<file path="src/rtl/replay_pkg.sv">
// Shared definitions for the replay-buffer sampling controller: FSM state type,
// LFSR width, default seed, feedback tap positions and the LFSR step function.
package replay_pkg;

  localparam int unsigned LfsrW       = 16;
  localparam logic [15:0] LfsrSeedDef = 16'hACE1;

  // Feedback taps for x^16 + x^14 + x^13 + x^11 + 1 in a left-shifting register
  localparam int unsigned TapA = 15;
  localparam int unsigned TapB = 13;
  localparam int unsigned TapC = 12;
  localparam int unsigned TapD = 10;

  typedef enum logic [1:0] {
    StIdle,
    StDraw,
    StResp
  } state_e;

  function automatic logic [LfsrW-1:0] lfsr_step(input logic [LfsrW-1:0] s);
    return {s[LfsrW-2:0], s[TapA] ^ s[TapB] ^ s[TapC] ^ s[TapD]};
  endfunction

endpackage

</file>
<file path="src/rtl/rr_arbiter.sv">
// Combinational round-robin arbiter: picks the first asserted request at or after
// ptr_i (wrapping modulo NREQ).
//  req_i  in  NREQ        request vector
//  ptr_i  in  clog2(NREQ) highest-priority position
//  gnt_o  out NREQ        one-hot grant (zero when no request)
//  id_o   out clog2(NREQ) encoded winner
//  any_o  out 1           at least one request present
module rr_arbiter #(
  parameter int unsigned NREQ = 4
) (
  input  logic [NREQ-1:0]         req_i,
  input  logic [$clog2(NREQ)-1:0] ptr_i,
  output logic [NREQ-1:0]         gnt_o,
  output logic [$clog2(NREQ)-1:0] id_o,
  output logic                    any_o
);

  localparam int unsigned IdW = $clog2(NREQ);

  logic [IdW-1:0] k;

  always_comb begin
    k     = '0;
    id_o  = '0;
    any_o = 1'b0;
    // Walk from the farthest offset down so the nearest requester wins last.
    for (int i = NREQ - 1; i >= 0; i--) begin
      k = IdW'((32'(ptr_i) + 32'(i)) % NREQ);
      if (req_i[k]) begin
        id_o  = k;
        any_o = 1'b1;
      end
    end
    gnt_o = any_o ? (NREQ'(1) << id_o) : '0;
  end

endmodule

</file>
<file path="src/rtl/replay_sample_ctrl.sv">
// Shares one 16-bit LFSR between NREQ requesters that need random slot indices into
// the replay buffer. Round-robin grant, rejection sampling against fill_count, bounded
// retry with fallback to the newest entry, and seed loading while idle.
//  clk, rst      clock, asynchronous active-high reset
//  req/gnt       request levels in, one-cycle one-hot grant out
//  fill_count    valid entries in the buffer (0..2**IDX_W)
//  seed_we/seed  seed load, honoured only while seed_rdy
//  rsp_*         response held from rsp_valid until rsp_ready
module replay_sample_ctrl
  import replay_pkg::*;
#(
  parameter int unsigned NREQ     = 4,
  parameter int unsigned IDX_W    = 10,
  parameter int unsigned MAX_TRY  = 8,
  parameter logic [15:0] SEED_DEF = LfsrSeedDef
) (
  input  logic                    clk,
  input  logic                    rst,
  input  logic [NREQ-1:0]         req,
  output logic [NREQ-1:0]         gnt,
  input  logic [IDX_W:0]          fill_count,
  input  logic                    seed_we,
  input  logic [15:0]             seed,
  output logic                    seed_rdy,
  output logic                    rsp_valid,
  input  logic                    rsp_ready,
  output logic [$clog2(NREQ)-1:0] rsp_id,
  output logic [IDX_W-1:0]        rsp_idx,
  output logic                    rsp_fallback,
  output logic                    rsp_empty
);

  localparam int unsigned IdW  = $clog2(NREQ);
  localparam int unsigned TryW = $clog2(MAX_TRY + 1);

  state_e             state_q, state_d;
  logic [LfsrW-1:0]   lfsr_q, lfsr_d;
  logic [IdW-1:0]     rr_ptr_q, rr_ptr_d;
  logic [TryW-1:0]    try_cnt_q, try_cnt_d;
  logic [IdW-1:0]     id_q, id_d;
  logic [IDX_W-1:0]   idx_q, idx_d;
  logic               fb_q, fb_d;
  logic               empty_q, empty_d;

  logic [NREQ-1:0]    arb_gnt;
  logic [IdW-1:0]     arb_id;
  logic               arb_any;
  logic [LfsrW-1:0]   lfsr_nxt;
  logic [IDX_W-1:0]   cand;
  logic [IDX_W-1:0]   idx_fb;

  rr_arbiter #(
    .NREQ(NREQ)
  ) u_arb (
    .req_i(req),
    .ptr_i(rr_ptr_q),
    .gnt_o(arb_gnt),
    .id_o (arb_id),
    .any_o(arb_any)
  );

  assign lfsr_nxt = lfsr_step(lfsr_q);
  assign cand     = lfsr_nxt[IDX_W-1:0];
  // Only reached with fill_count < 2**IDX_W, so the low bits minus one are exact.
  assign idx_fb   = fill_count[IDX_W-1:0] - 1'b1;

  always_ff @(posedge clk or posedge rst) begin
    if (rst) begin
      state_q   <= StIdle;
      lfsr_q    <= SEED_DEF;
      rr_ptr_q  <= '0;
      try_cnt_q <= '0;
      id_q      <= '0;
      idx_q     <= '0;
      fb_q      <= 1'b0;
      empty_q   <= 1'b0;
    end else begin
      state_q   <= state_d;
      lfsr_q    <= lfsr_d;
      rr_ptr_q  <= rr_ptr_d;
      try_cnt_q <= try_cnt_d;
      id_q      <= id_d;
      idx_q     <= idx_d;
      fb_q      <= fb_d;
      empty_q   <= empty_d;
    end
  end

  always_comb begin
    state_d   = state_q;
    lfsr_d    = lfsr_q;
    rr_ptr_d  = rr_ptr_q;
    try_cnt_d = try_cnt_q;
    id_d      = id_q;
    idx_d     = idx_q;
    fb_d      = fb_q;
    empty_d   = empty_q;
    unique case (state_q)
      StIdle: begin
        // A seed load takes the cycle; any pending request is granted afterwards.
        if (seed_we) begin
          lfsr_d = (seed == '0) ? SEED_DEF : seed;
        end else if (arb_any) begin
          rr_ptr_d  = (arb_id == IdW'(NREQ - 1)) ? '0 : arb_id + 1'b1;
          id_d      = arb_id;
          try_cnt_d = '0;
          state_d   = StDraw;
        end
      end
      StDraw: begin
        if (fill_count == '0) begin
          empty_d = 1'b1;
          idx_d   = '0;
          state_d = StResp;
        end else begin
          lfsr_d = lfsr_nxt;
          if ({1'b0, cand} < fill_count) begin
            idx_d   = cand;
            state_d = StResp;
          end else if (32'(try_cnt_q) + 32'd1 == MAX_TRY) begin
            idx_d   = idx_fb;
            fb_d    = 1'b1;
            state_d = StResp;
          end else begin
            try_cnt_d = try_cnt_q + 1'b1;
          end
        end
      end
      StResp: begin
        if (rsp_ready) begin
          id_d    = '0;
          idx_d   = '0;
          fb_d    = 1'b0;
          empty_d = 1'b0;
          state_d = StIdle;
        end
      end
      default: state_d = StIdle;
    endcase
  end

  always_comb begin
    gnt          = (state_q == StIdle && !seed_we) ? arb_gnt : '0;
    seed_rdy     = (state_q == StIdle);
    rsp_valid    = (state_q == StResp);
    rsp_id       = id_q;
    rsp_idx      = idx_q;
    rsp_fallback = fb_q;
    rsp_empty    = empty_q;
  end

endmodule

</file>
<file path="config.mk">
export PLATFORM = asap7
export DESIGN_NAME = replay_sample_ctrl
export DESIGN_NICKNAME = d
export VERILOG_FILES = /design/src/rtl/replay_pkg.sv /design/src/rtl/rr_arbiter.sv /design/src/rtl/replay_sample_ctrl.sv
export SDC_FILE = /design/constraint.sdc
export NUM_CORES = 1
export LEC_CHECK = 0
export ABC_CLOCK_PERIOD_IN_PS = 520
export BUFFER_PORTS_ARGS = -buffer_cell BUFx2_ASAP7_75t_R
export CORE_MARGIN = 1.5
export CORE_UTILIZATION = 48
export CORNER = TC
export CTS_BUF_LIST = BUFx8_ASAP7_75t_R
export DETAILED_ROUTE_END_ITERATION = 10
export PLACE_DENSITY = 0.84
export SETUP_SLACK_MARGIN = 5.0
export SYNTH_ARGS = -nofsm -noshare
export SYNTH_HDL_FRONTEND = slang
export SYNTH_SLANG_ARGS = --single-unit
</file>
<file path="constraint.sdc">
# times in ps, capacitances in fF
create_clock -name clk -period 520 [get_ports clk]
set_clock_uncertainty 5 [all_clocks]
set_input_delay 104 -clock clk [delete_from_list [all_inputs] [get_ports clk]]
set_output_delay 104 -clock clk [all_outputs]
set_load 3 [all_outputs]
</file>
# Yosys cells after proc, flatten, opt, wreduce, memory -nomap -nowiden
# Index checks and enable logic that the tools add are counted.
word_totals:
  regBits: 38
  inputBits: 35
  out_inout_bits: 20
  word_cells: 106
classes:
  n_addsub: 7
  order_cmp: 5
  n_eq_ne: 14
  shift: 1
  n_mux: 51
  n_bitwise: 4
  reduce_logical: 16
ops:
  columns: ["op", "n"]
  rows:
  - ["16-bit 2-to-1 mux", 3]
  - ["10-bit 2-to-1 mux", 4]
  - ["16-bit one-hot mux with 2 select lines", 1]
  - ["4-bit 2-to-1 mux", 7]
  - ["2-bit 2-to-1 mux", 13]
  - ["10-bit one-hot mux with 2 select lines", 1]
  - ["16-bit zero test", 1]
  - ["2-bit != test, second input constant", 7]
  - ["1-bit 2-to-1 mux", 13]
  - ["2-bit by 3-bit < comparator with 1-bit output, second input constant", 4]
  - ["3-bit AND reduction", 4]
  - ["11-bit zero test", 1]
  - ["10-bit by 11-bit < comparator with 1-bit output", 1]
  - ["10-bit by 1-bit subtractor with 10-bit output, second input constant", 1]
  - ["1-bit binary-select mux with 2-bit select", 4]
  - ["4-bit one-hot mux with 2 select lines", 1]
  - ["4-bit AND reduction", 2]
  - ["2-bit one-hot mux with 3 select lines", 1]
  - ["6-bit AND reduction", 1]
  - ["2-bit nonzero test", 3]
  - ["4-bit by 1-bit adder with 5-bit output, second input constant", 1]
  - ["5-bit by 4-bit equality test with 1-bit output, second input constant", 1]
  - ["5-bit AND reduction", 1]
  - ["2-bit by 1-bit adder with 2-bit output, second input constant", 2]
  - ["14 further kinds", 20]

# Longest topological paths before layout
# Gate-level depths: netlist (run 1).
logic_depth:
  ltp_word: 10
  ltp_mapped: 9
  ltp_nobuf: 7

# Cells and area by module
# A second synthesis (run 1) with hierarchy kept.
unflattened:
  hier_cells: 302
  hier_area_um2: 40.110
modules_own_cells:
  columns: ["module", "n_inst", "cells_per_inst", "area_each_um2", "seq_area_each_um2"]
  rows:
  - ["replay_sample_ctrl", 1, 269, 36.523, 14.405]
  - ["rr_arbiter", 1, 33, 3.587, 0.000]

# Worst setup path after synthesis (run 1)
# No wires, ideal clock.
synth_timing:
  path_type: "input to output"
  from: "input port fill_count[3]"
  to: "output port gnt[2]"
  t_arrival_ps: 343.3
  required_time_ps: 411.0
  path_slack_ps: 67.7
  path_stages: 8
  path_buffers: 1
  path_cell_list: "OR5x1 BUFx3 OR3x2 AO32x1 AND2x2 NAND2x1 OR2x2 NOR2x1"
synth_rtl:
  columns: ["element", "line_no", "source"]
  rows:
  - ["from (decl)", "replay_sample_ctrl.sv:21", "input logic [IDX_W:0] fill_count,"]
  - ["to (decl)", "replay_sample_ctrl.sv:20", "output logic [NREQ-1:0] gnt,"]

==> summary.md, run 1 <==
| Metric | Value |
|---|---|
| Worst setup margin | `29.0 ps` |
| Fin Hold WS | `51.2 ps` |
| Cts bufs inserted | `5` |
| Synth-to-Final Area Change | `20.6%` |
| Final period util | `94.4%` |
| Outcome | `completed` |
| Post-synth top area cell | `DFFASRHQNx1` |
| LEAKAGE | `29.7 nW` |
| Area of the multi-input gates | `20.4 µm²` |
| Fmax | `2.04 GHz` |
| Post-Layout Cell Count | `424` |
| Register area share after synthesis | `38.2%` |
| CTS root buf | `BUFx8` |
| Top post-synthesis cells by area | `DFFASRHQNx1, OAI22x1, OAI21x1` |
| GRT M4 Usage | `3.01%` |
| CTS tree | `built` |
| Count leader, synth | `DFFASRHQNx1` |
| Die ar. | `141 µm²` |
| Largest net degree at the start of global routing | `39` |
| CTS max path bufs | `2` |
| Gr busiest metal | `M2` |
| DRC Markers | `0` |
| GR Util M2 | `15.9%` |
| Post-CTS setup buffer count | `0` |
| Crit path max fanout | `6` |
| I/O pin cnt | `55` |
| Worst EP required | `411 ps` |
| Hold-fix buffers, CTS | `0` |
| VDD IR max | `0.00354 V` |
| Routed WL | `774 µm` |
| Power density over the cells | `12400 nW/µm²` |
| Worst Hold Class | `reg -> reg` |
| Ratio of cells with drive above 1 in the final layout | `34.7%` |
| TritonCTS Sinks | `38` |
| Number of global-route vias before repair | `2669` |
| PostCTS Resize Cnt | `0` |
| Final Max Slew Viols | `0` |
| Final setup viols | `0` |
| Minimum clock period | `491 ps` |
| Count of different cell masters after synthesis | `37` |
| Max cap viols | `0` |
| Dpl ws | `30.0 ps` |
| Vias after detailed routing | `2896` |
| Clock-pin slew of the registers on the worst-case setup and hold paths | `15 ps` |
| CTS H-Tree Depth | `2` |
| FFs w/ async S/R, synth | `100%` |
| Commonest cells in the netlist | `DFFASRHQNx1, INVx1, NAND2x1` |
| GRT Total Usage | `6.76%` |
| RSZ-0062 raised after global routing | `no` |
| DP HPWL | `612 µm` |
| Chip width | `11.9 µm` |
| CP Launch Type | `input port` |
| Post-synth top flop | `DFFASRHQNx1` |
| WS Path Type | `in -> out` |
| Total negative slack | `0 ps` |
| DR vias/cell | `6.83` |
| Post-Syn Area per Cell | `0.139 µm²` |
| Die Height | `11.9 µm` |
| First drt pass iteration count | `4` |
| Starting Density | `49.6%` |
| GPL Wtd Cong | `0.569` |
| # rows | `32` |
| Clk Latency, worst-skew pair | `48 ps` |
| CP endpoint kind | `primary output` |
| Final #Nets | `394` |
| Relative slew slack | `57.0%` |
| Worst-Margin Slew | `138 ps` |
| Total power draw | `0.563 mW` |
| Iter 0 DRT Violations | `121` |
| M3 usage in global routing | `12.3%` |
| Syn Inst Count | `271` |
| Total grt overflow | `0` |
| Antenna Cells | `0` |
| Synth top area share | `38.2%` |
| Register area | `14.4 µm²` |
| Core area | `76.0 µm²` |
| PortBufs | `54` |
| Final hold vios | `0` |
| #FFs+latches synth | `38` |
| First-pass GRT wire length | `1240 µm` |
| Crit path DAT | `382 ps` |
| Routed len/inst | `1.83 µm` |
| Syn. warnings | `1` |
| Final ANT Viol Nets | `0` |
| Number of fill cells in the layout | `406` |
| Cells after DPL | `416` |
| Post-Syn Area | `37.7 µm²` |
cell type report:
cell class,instances,share of cell area (%)
multi-input cells,182,44.7
tie cells,38,3.65
inverters,37,3.56
flip-flops and latches,38,31.6
repair buffers,57,9.22
well taps,64,4.10
clock buffers,8,3.07
cells by family (layout without fill, tap and decap cells):
group           after synthesis  in the layout  share of synthesized area (%)
fa+ha+maj                     1              1                          0.348
flops                        38             38                           38.2
simple gates                 69             69                           17.1
other cells                   1             38                          0.116
compound gates              101            101                           31.8
buf+inv                      50            102                           7.73
xor+xnor                     11             11                           4.68
critical path, stage by stage:
cell and delay [ps]:
BUFx2 23, OR5x1 55, OR3x2 48, AO32x1 36
AND2x2 30, NAND2x1 20, OR2x2 26, NOR2x1 12
BUFx2 25
per-layer routing:
layer / vias to the layer above / wire (µm) / share of wire [%]
M7: - / 0 / 0
M6: 0 / 0 / 0
M5: 0 / 28 / 3.6
M4: 29 / 103 / 13
M3: 204 / 346 / 45
M2: 1560 / 296 / 38
M1: 1103 / - / -
stage by stage:
stage | area (µm²) | util [%]
finish | 45.5 | 59.9
global route | 45.5 | 59.9
CTS | 45.5 | 59.9
detailed placement | 44.1 | 58.0
global placement | 44.1 | 58.0
floorplan | 39.4 | -
report_power, final:
group          internal (mW)  leakage, nW  total [mW]  switching (mW)
clock network         0.0519         1.91      0.0807          0.0288
logic                  0.142         21.4       0.300           0.157
registers              0.136         6.44       0.182          0.0462
final timing paths:
path                                     from    endpoint  slack [ps]  cells past startpoint
worst min register to register      rsp_id[0]   rsp_id[0]          51                      1
max in group asynchronous                 rst   lfsr_q[6]         349                      3
min in group asynchronous                 rst   rsp_id[1]          89                      3
worst min-delay path                rsp_id[0]   rsp_id[0]          51                      1
worst max-delay path            fill_count[3]      gnt[2]          29                      9
worst max register to register      lfsr_q[8]  rsp_idx[2]         123                      7
cell usage in the layout, fill, tap and decap left out, types with 11 or more instances in the layout:
| cell type | synthesis | layout |
|---|---|---|
| TIEHIx1 | 1 | 38 |
| OA211x2 | 11 | 11 |
| DFFASRHQNx1 | 38 | 38 |
| AO21x1 | 14 | 14 |
| OAI21x1 | 16 | 16 |
| AND2x2 | 11 | 11 |
| NAND2x1 | 17 | 17 |
| BUFx2 | 7 | 54 |
| OAI22x1 | 13 | 13 |
| AOI21x1 | 12 | 12 |
| OA21x2 | 12 | 12 |
| INVx1 | 37 | 37 |
flip-flops by register name (all words and copies together), names as in the netlist:
signal and count:
rr_ptr_q 2, rsp_idx 10, try_cnt_q 4, rsp_empty 1, state_q 2, lfsr_q 16, rsp_fallback 1, rsp_id 2
Note: power is estimated with default switching activity, not from simulation.
==> run 2: changes to the inputs <==
Settings changed: CORE_UTILIZATION 48 to 50, PLACE_DENSITY 0.84 to 0.86, REMOVE_ABC_BUFFERS from default to 1.
==> summary.md, run 2 (synthesis gave the netlist of run 1 again) <==
| Metric | Value |
|---|---|
| First-pass GRT wire length | `1250 µm (+0.16%)` |
| GRT Total Usage | `6.91% (+0.15 points)` |
| RSZ-0062 raised after global routing | `no` |
| PostCTS Resize Cnt | `0 (unchanged)` |
| LEAKAGE | `29.2 nW (-1.8%)` |
| Synth-to-Final Area Change | `19.6%` |
| Max cap viols | `0 (unchanged)` |
| DR vias/cell | `6.83 (about the same)` |
| Final Max Slew Viols | `0 (unchanged)` |
| I/O pin cnt | `55 (unchanged)` |
| Power density over the cells | `12100 nW/µm² (-1.9%)` |
| Antenna Cells | `0 (unchanged)` |
| Core area | `72.3 µm² (-4.9%)` |
| Final period util | `94.0% (-0.47 points)` |
| Max reg flops | `16 (unchanged)` |
| Cell count of the worst hold path | `1 (unchanged)` |
| Design Area, Final | `45.1 µm² (-0.86%)` |
| CP endpoint kind | `primary output` |
| VDD IR max | `0.00316 V (-11%)` |
| Starting Density | `52.2% (+2.6 points)` |
| CP max stage delay | `54 ps (about the same)` |
| Final #Nets | `394 (unchanged)` |
| WS Path Type | `in -> out` |
| Iter 0 DRT Violations | `83 (-31%)` |
| CTS root buf | `BUFx8` |
| Crit path max fanout | `6 (unchanged)` |
| DRC Markers | `0 (unchanged)` |
| Die ar. | `137 µm² (-3.0%)` |
| CP Launch Type | `input port` |
| Worst Path Buf+Inv | `2 (unchanged)` |
| Dpl ws | `33.8 ps (+3.81 ps)` |
| Wire length on M4 | `89 µm (-14%)` |
| Chip width | `11.7 µm (-1.5%)` |
| CTS tree | `built` |
| Largest net degree at the start of global routing | `22 (-44%)` |
| TritonCTS Sinks | `38 (unchanged)` |
| Clk Latency, worst-skew pair | `48 ps (about the same)` |
| DP HPWL | `607 µm (-0.95%)` |
| Relative slew slack | `38.4% (-19 points)` |
| Final setup viols | `0 (unchanged)` |
| Routed len/inst | `1.79 µm (-1.9%)` |
| Worst R2R Path Depth | `7 (unchanged)` |
| GPL Wtd Cong | `0.557 (-2.1%)` |
| Worst Hold Class | `reg -> reg` |
| Outcome | `completed` |
| CP top delay family | `simple AND/OR/NAND/NOR gates` |
| Final ANT Viol Nets | `0 (unchanged)` |
| Stages on worst setup path | `9 (unchanged)` |
| Worst setup margin | `31.4 ps (+2.43 ps)` |
| Largest Register | `lfsr_q` |
| Cells after DPL | `414 (-0.48%)` |
| Hold-fix buffers, CTS | `0 (unchanged)` |
| Die Height | `11.7 µm (-1.5%)` |
| Commonest non-fill, non-tap cell in the layout | `BUFx2` |
| Total grt overflow | `0 (unchanged)` |
| Worst path most repeated cell | `BUFx2` |
| Final hold vios | `0 (unchanged)` |
| Post-CTS setup buffer count | `0 (unchanged)` |
| Worst EP required | `411 ps (about the same)` |
| M2 Wirelength | `273 µm (-7.8%)` |
| Minimum clock period | `489 ps (-2.43 ps)` |
| CTS max path bufs | `2 (unchanged)` |
| DP Area | `44.1 µm² (-0.13%)` |
| Vias after detailed routing | `2882 (-0.48%)` |
| Clock-pin slew of the registers on the worst-case setup and hold paths | `15 ps (about the same)` |
| Most frequent cells in the layout | `BUFx2, DFFASRHQNx1, TIEHIx1` |
| Number of global-route vias before repair | `2709 (+1.5%)` |
| Worst-Margin Slew | `197 ps (+59.7 ps)` |
| # rows | `31 (-3.1%)` |
| Crit path DAT | `380 ps (-2 ps)` |
| First drt pass iteration count | `3 (-1)` |
| PortBufs | `54 (unchanged)` |
| CTS H-Tree Depth | `2 (unchanged)` |
| Worst path cell trace | `BUFx2 > OR5x1 > OR3x2 > AO32x1 > AND2x2 > NAND2x1 > OR2x2 > NOR2x1 > BUFx2` |
| Total negative slack | `0 ps (unchanged)` |
| Cts bufs inserted | `5 (unchanged)` |
| Routed WL | `756 µm (-2.3%)` |
| Slowest CP cell | `OR5x1` |
| Post-Layout Cell Count | `422 (-0.47%)` |
| Fmax | `2.05 GHz (+0.50%)` |
| Ratio of cells with drive above 1 in the final layout | `34.7% (unchanged)` |
| Wire length on M3 | `356 µm (+2.9%)` |
run 2: cell count changes in the layout (fill, tap and decap cells not counted), sizes merged:
| cell | previous run | this run |
|---|---|---|
| BUF | 65 | 62 |
| INV | 37 | 40 |
run 2: through the flow:
step	hold WS, ps	utilization (%)	total power [mW]
2_1_floorplan	48.5	-	0.428
3_3_place_gp	51.0	60.9	0.480
3_5_place_dp	50.9	60.9	0.485
4_1_cts	50.9	62.4	0.548
5_1_grt	52.3	62.4	0.569
6_report	50.8	62.4	0.547
run 2: path summary, 6_finish.rpt:
| path | slack [ps] | end | start |
|---|---|---|---|
| max | 31 | gnt[2] | fill_count[3] |
| min | 51 | try_cnt_q[3] | try_cnt_q[3] |
| max reg2reg | 121 | rsp_idx[3] | lfsr_q[8] |
| min reg2reg | 51 | try_cnt_q[3] | try_cnt_q[3] |
| max in group asynchronous | 304 | state_q[1] | rst |
| min in group asynchronous | 95 | lfsr_q[4] | rst |
run 2: area by class of cell:
| cell class | count | area, µm² |
|---|---|---|
| repair buffers | 57 | 4.20 |
| inverters | 37 | 1.62 |
| fillers | 377 | 27.2 |
| flip-flops and latches | 38 | 14.4 |
| clock inverters | 3 | 0.190 |
| clock buffers | 5 | 0.875 |
| well taps | 62 | 1.81 |
| tie cells | 38 | 1.66 |
| multi-input cells | 182 | 20.4 |
run 2: where the power goes:
group,internal (mW),switching [mW]
sequential,0.136,0.0455
combinational,0.142,0.159
clock,0.0344,0.0301
run 2: metal layers:
metal	part of all wire, %	GRT usage, %
M3	47	13.0
M7	0	0
M2	36	16.0
M4	12	2.38
M5	4.8	2.58
M6	0	0
==> run 3: changes to the inputs <==
Settings changed: CELL_PAD_IN_SITES_DETAIL_PLACEMENT from default to 0, CELL_PAD_IN_SITES_GLOBAL_PLACEMENT from default to 1, CORE_UTILIZATION 50 to 46, PLACE_DENSITY 0.86 to 0.95.
==> summary.md, run 3 (synthesis gave the netlist of run 1 again) <==
| Metric | Value |
|---|---|
| CTS tree | `built` |
| Clock-pin slew of the registers on the worst-case setup and hold paths | `17 ps (+2 ps)` |
| Cell count of the worst hold path | `1 (unchanged)` |
| TritonCTS Sinks | `38 (unchanged)` |
| Worst-Margin Slew | `224 ps (+26.7 ps)` |
| # rows | `33 (+6.5%)` |
| Die Height | `12.1 µm (+3.2%)` |
| LEAKAGE | `29.1 nW (-0.26%)` |
| Worst R2R Path Depth | `7 (unchanged)` |
| Total grt overflow | `0 (unchanged)` |
| Die ar. | `145 µm² (+6.4%)` |
| Ratio of cells with drive above 1 in the final layout | `34.5% (-0.18 points)` |
| GPL Wtd Cong | `0.552 (-0.93%)` |
| Commonest non-fill, non-tap cell in the layout | `BUFx2` |
| Crit path DAT | `380 ps (about the same)` |
| Routed len/inst | `1.68 µm (-6.4%)` |
| Crit path max fanout | `6 (unchanged)` |
| Max cap viols | `0 (unchanged)` |
| PostCTS Resize Cnt | `0 (unchanged)` |
| First drt pass iteration count | `4 (+1)` |
| CP endpoint kind | `primary output` |
| Most frequent cells in the layout | `BUFx2, DFFASRHQNx1, TIEHIx1` |
| Final period util | `94.0% (about the same)` |
| CTS root buf | `BUFx8` |
| Number of fill cells in the layout | `449 (+19%)` |
| Power density over the cells | `12000 nW/µm² (-1.2%)` |
| Max reg flops | `16 (unchanged)` |
| Vias after detailed routing | `2795 (-3.0%)` |
| Minimum clock period | `489 ps (+0.218 ps)` |
| Worst Hold Path EP | `try_cnt_q[3]` |
| GRT Total Usage | `6.06% (-0.86 points)` |
| Chip width | `12.1 µm (+3.2%)` |
| M3 usage in global routing | `11.3% (-1.6 points)` |
| Outcome | `completed` |
| DR vias/cell | `6.58 (-3.7%)` |
| Number of global-route vias before repair | `2511 (-7.3%)` |
| Hold-fix buffers, CTS | `0 (unchanged)` |
| Worst EP required | `411 ps (about the same)` |
| I/O pin cnt | `55 (unchanged)` |
| Cts bufs inserted | `5 (unchanged)` |
| PortBufs | `54 (unchanged)` |
| R2R Setup Slk | `119 ps (-2 ps)` |
| Total negative slack | `0 ps (unchanged)` |
| Fmax | `2.05 GHz (about the same)` |
| Largest Register | `lfsr_q` |
| Iter 0 DRT Violations | `111 (+34%)` |
| Final setup viols | `0 (unchanged)` |
| DRC Markers | `0 (unchanged)` |
| Final Max Slew Viols | `0 (unchanged)` |
| CTS max path bufs | `2 (unchanged)` |
| Final hold vios | `0 (unchanged)` |
| Gr busiest metal | `M2` |
| Design Area, Final | `45.2 µm² (about the same)` |
| Worst reg2reg path endpoint | `rsp_idx[0]` |
| CTS H-Tree Depth | `2 (unchanged)` |
| Worst r2r src | `lfsr_q[8]` |
| Relative slew slack | `30.0% (-8.3 points)` |
| VDD IR max | `0.00278 V (-12%)` |
| Starting Density | `47.0% (-5.2 points)` |
| RSZ-0062 raised after global routing | `no` |
| Final ANT Viol Nets | `0 (unchanged)` |
| Final #Nets | `394 (unchanged)` |
| Worst hold start | `try_cnt_q[3]` |
| Core area | `80.4 µm² (+11%)` |
| First-pass GRT wire length | `1190 µm (-4.5%)` |
| Worst Hold Class | `reg -> reg` |
| Largest net degree at the start of global routing | `24 (+9.1%)` |
| DP Area | `44.2 µm² (+0.26%)` |
| CP Launch Type | `input port` |
| WS Path Type | `in -> out` |
| DP HPWL | `583 µm (-3.9%)` |
| GRT M4 Usage | `1.92% (-0.46 points)` |
| Antenna Cells | `0 (unchanged)` |
| Post-CTS setup buffer count | `0 (unchanged)` |
| Synth-to-Final Area Change | `19.7% (about the same)` |
| Routed WL | `713 µm (-5.7%)` |
| Final core utilization | `56.2% (-6.2 points)` |
| GR Util M2 | `14.3% (-1.6 points)` |
| Clk Latency, worst-skew pair | `49 ps (about the same)` |
[run 3: changes by cell type in the layout (fill, tap and decap cells not counted), sizes merged]
| cell | delta |
|---|---|
| INV | -1 |
[run 3: power breakdown]
group	internal [mW]	switching, mW
sequential	0.136	0.0454
clock	0.0337	0.0279
combinational	0.142	0.155
total	0.312	0.229
[run 3: layout make-up]
cell class                 count  area [µm²]  area share, %
tap                           66        1.92           4.26
multi-input combinational    182        20.4           45.1
tie                           38        1.66           3.68
inverter                      37        1.62           3.58
clock inverter                 2       0.117          0.258
sequential                    38        14.4           31.9
clock buffer                   5       0.875           1.94
timing repair buffer          57        4.20           9.30
[run 3: per-layer routing]
| layer | wire (µm) | share of wire (%) |
|---|---|---|
| M7 | 0 | 0 |
| M6 | 0 | 0 |
| M5 | 30 | 4.2 |
| M4 | 65 | 9.1 |
| M3 | 334 | 47 |
| M2 | 282 | 40 |
[run 3: worst max path at each step]
stage	from	endpoint	slack [ps]	depth (start not counted)
after floorplan	fill_count[3]	gnt[2]	58	7
after global placement	fill_count[3]	gnt[2]	35	9
after detailed placement	fill_count[3]	gnt[2]	34	9
after CTS	fill_count[3]	gnt[2]	33	9
after global routing	fill_count[3]	gnt[2]	23	9
final	fill_count[3]	gnt[2]	31	9
[run 3: through the flow]
| step | setup slack [ps] | power (mW) | std cells | hold WS [ps] |
|---|---|---|---|---|
| after floorplan | 57.9 | 0.428 | 295 | 48.5 |
| after global placement | 34.6 | 0.479 | 418 | 51.0 |
| after detailed placement | 33.7 | 0.482 | 418 | 50.9 |
| after CTS | 33.3 | 0.544 | 425 | 50.6 |
| after global routing | 23.1 | 0.563 | 425 | 52.4 |
| final | 31.2 | 0.541 | 425 | 50.4 |
[run 3: critical path: stages]
cell,delay [ps]
BUFx2,23
OR5x1,55
OR3x2,47
AO32x1,35
AND2x2,30
NAND2x1,20
OR2x2,27
NOR2x1,12
BUFx2,24
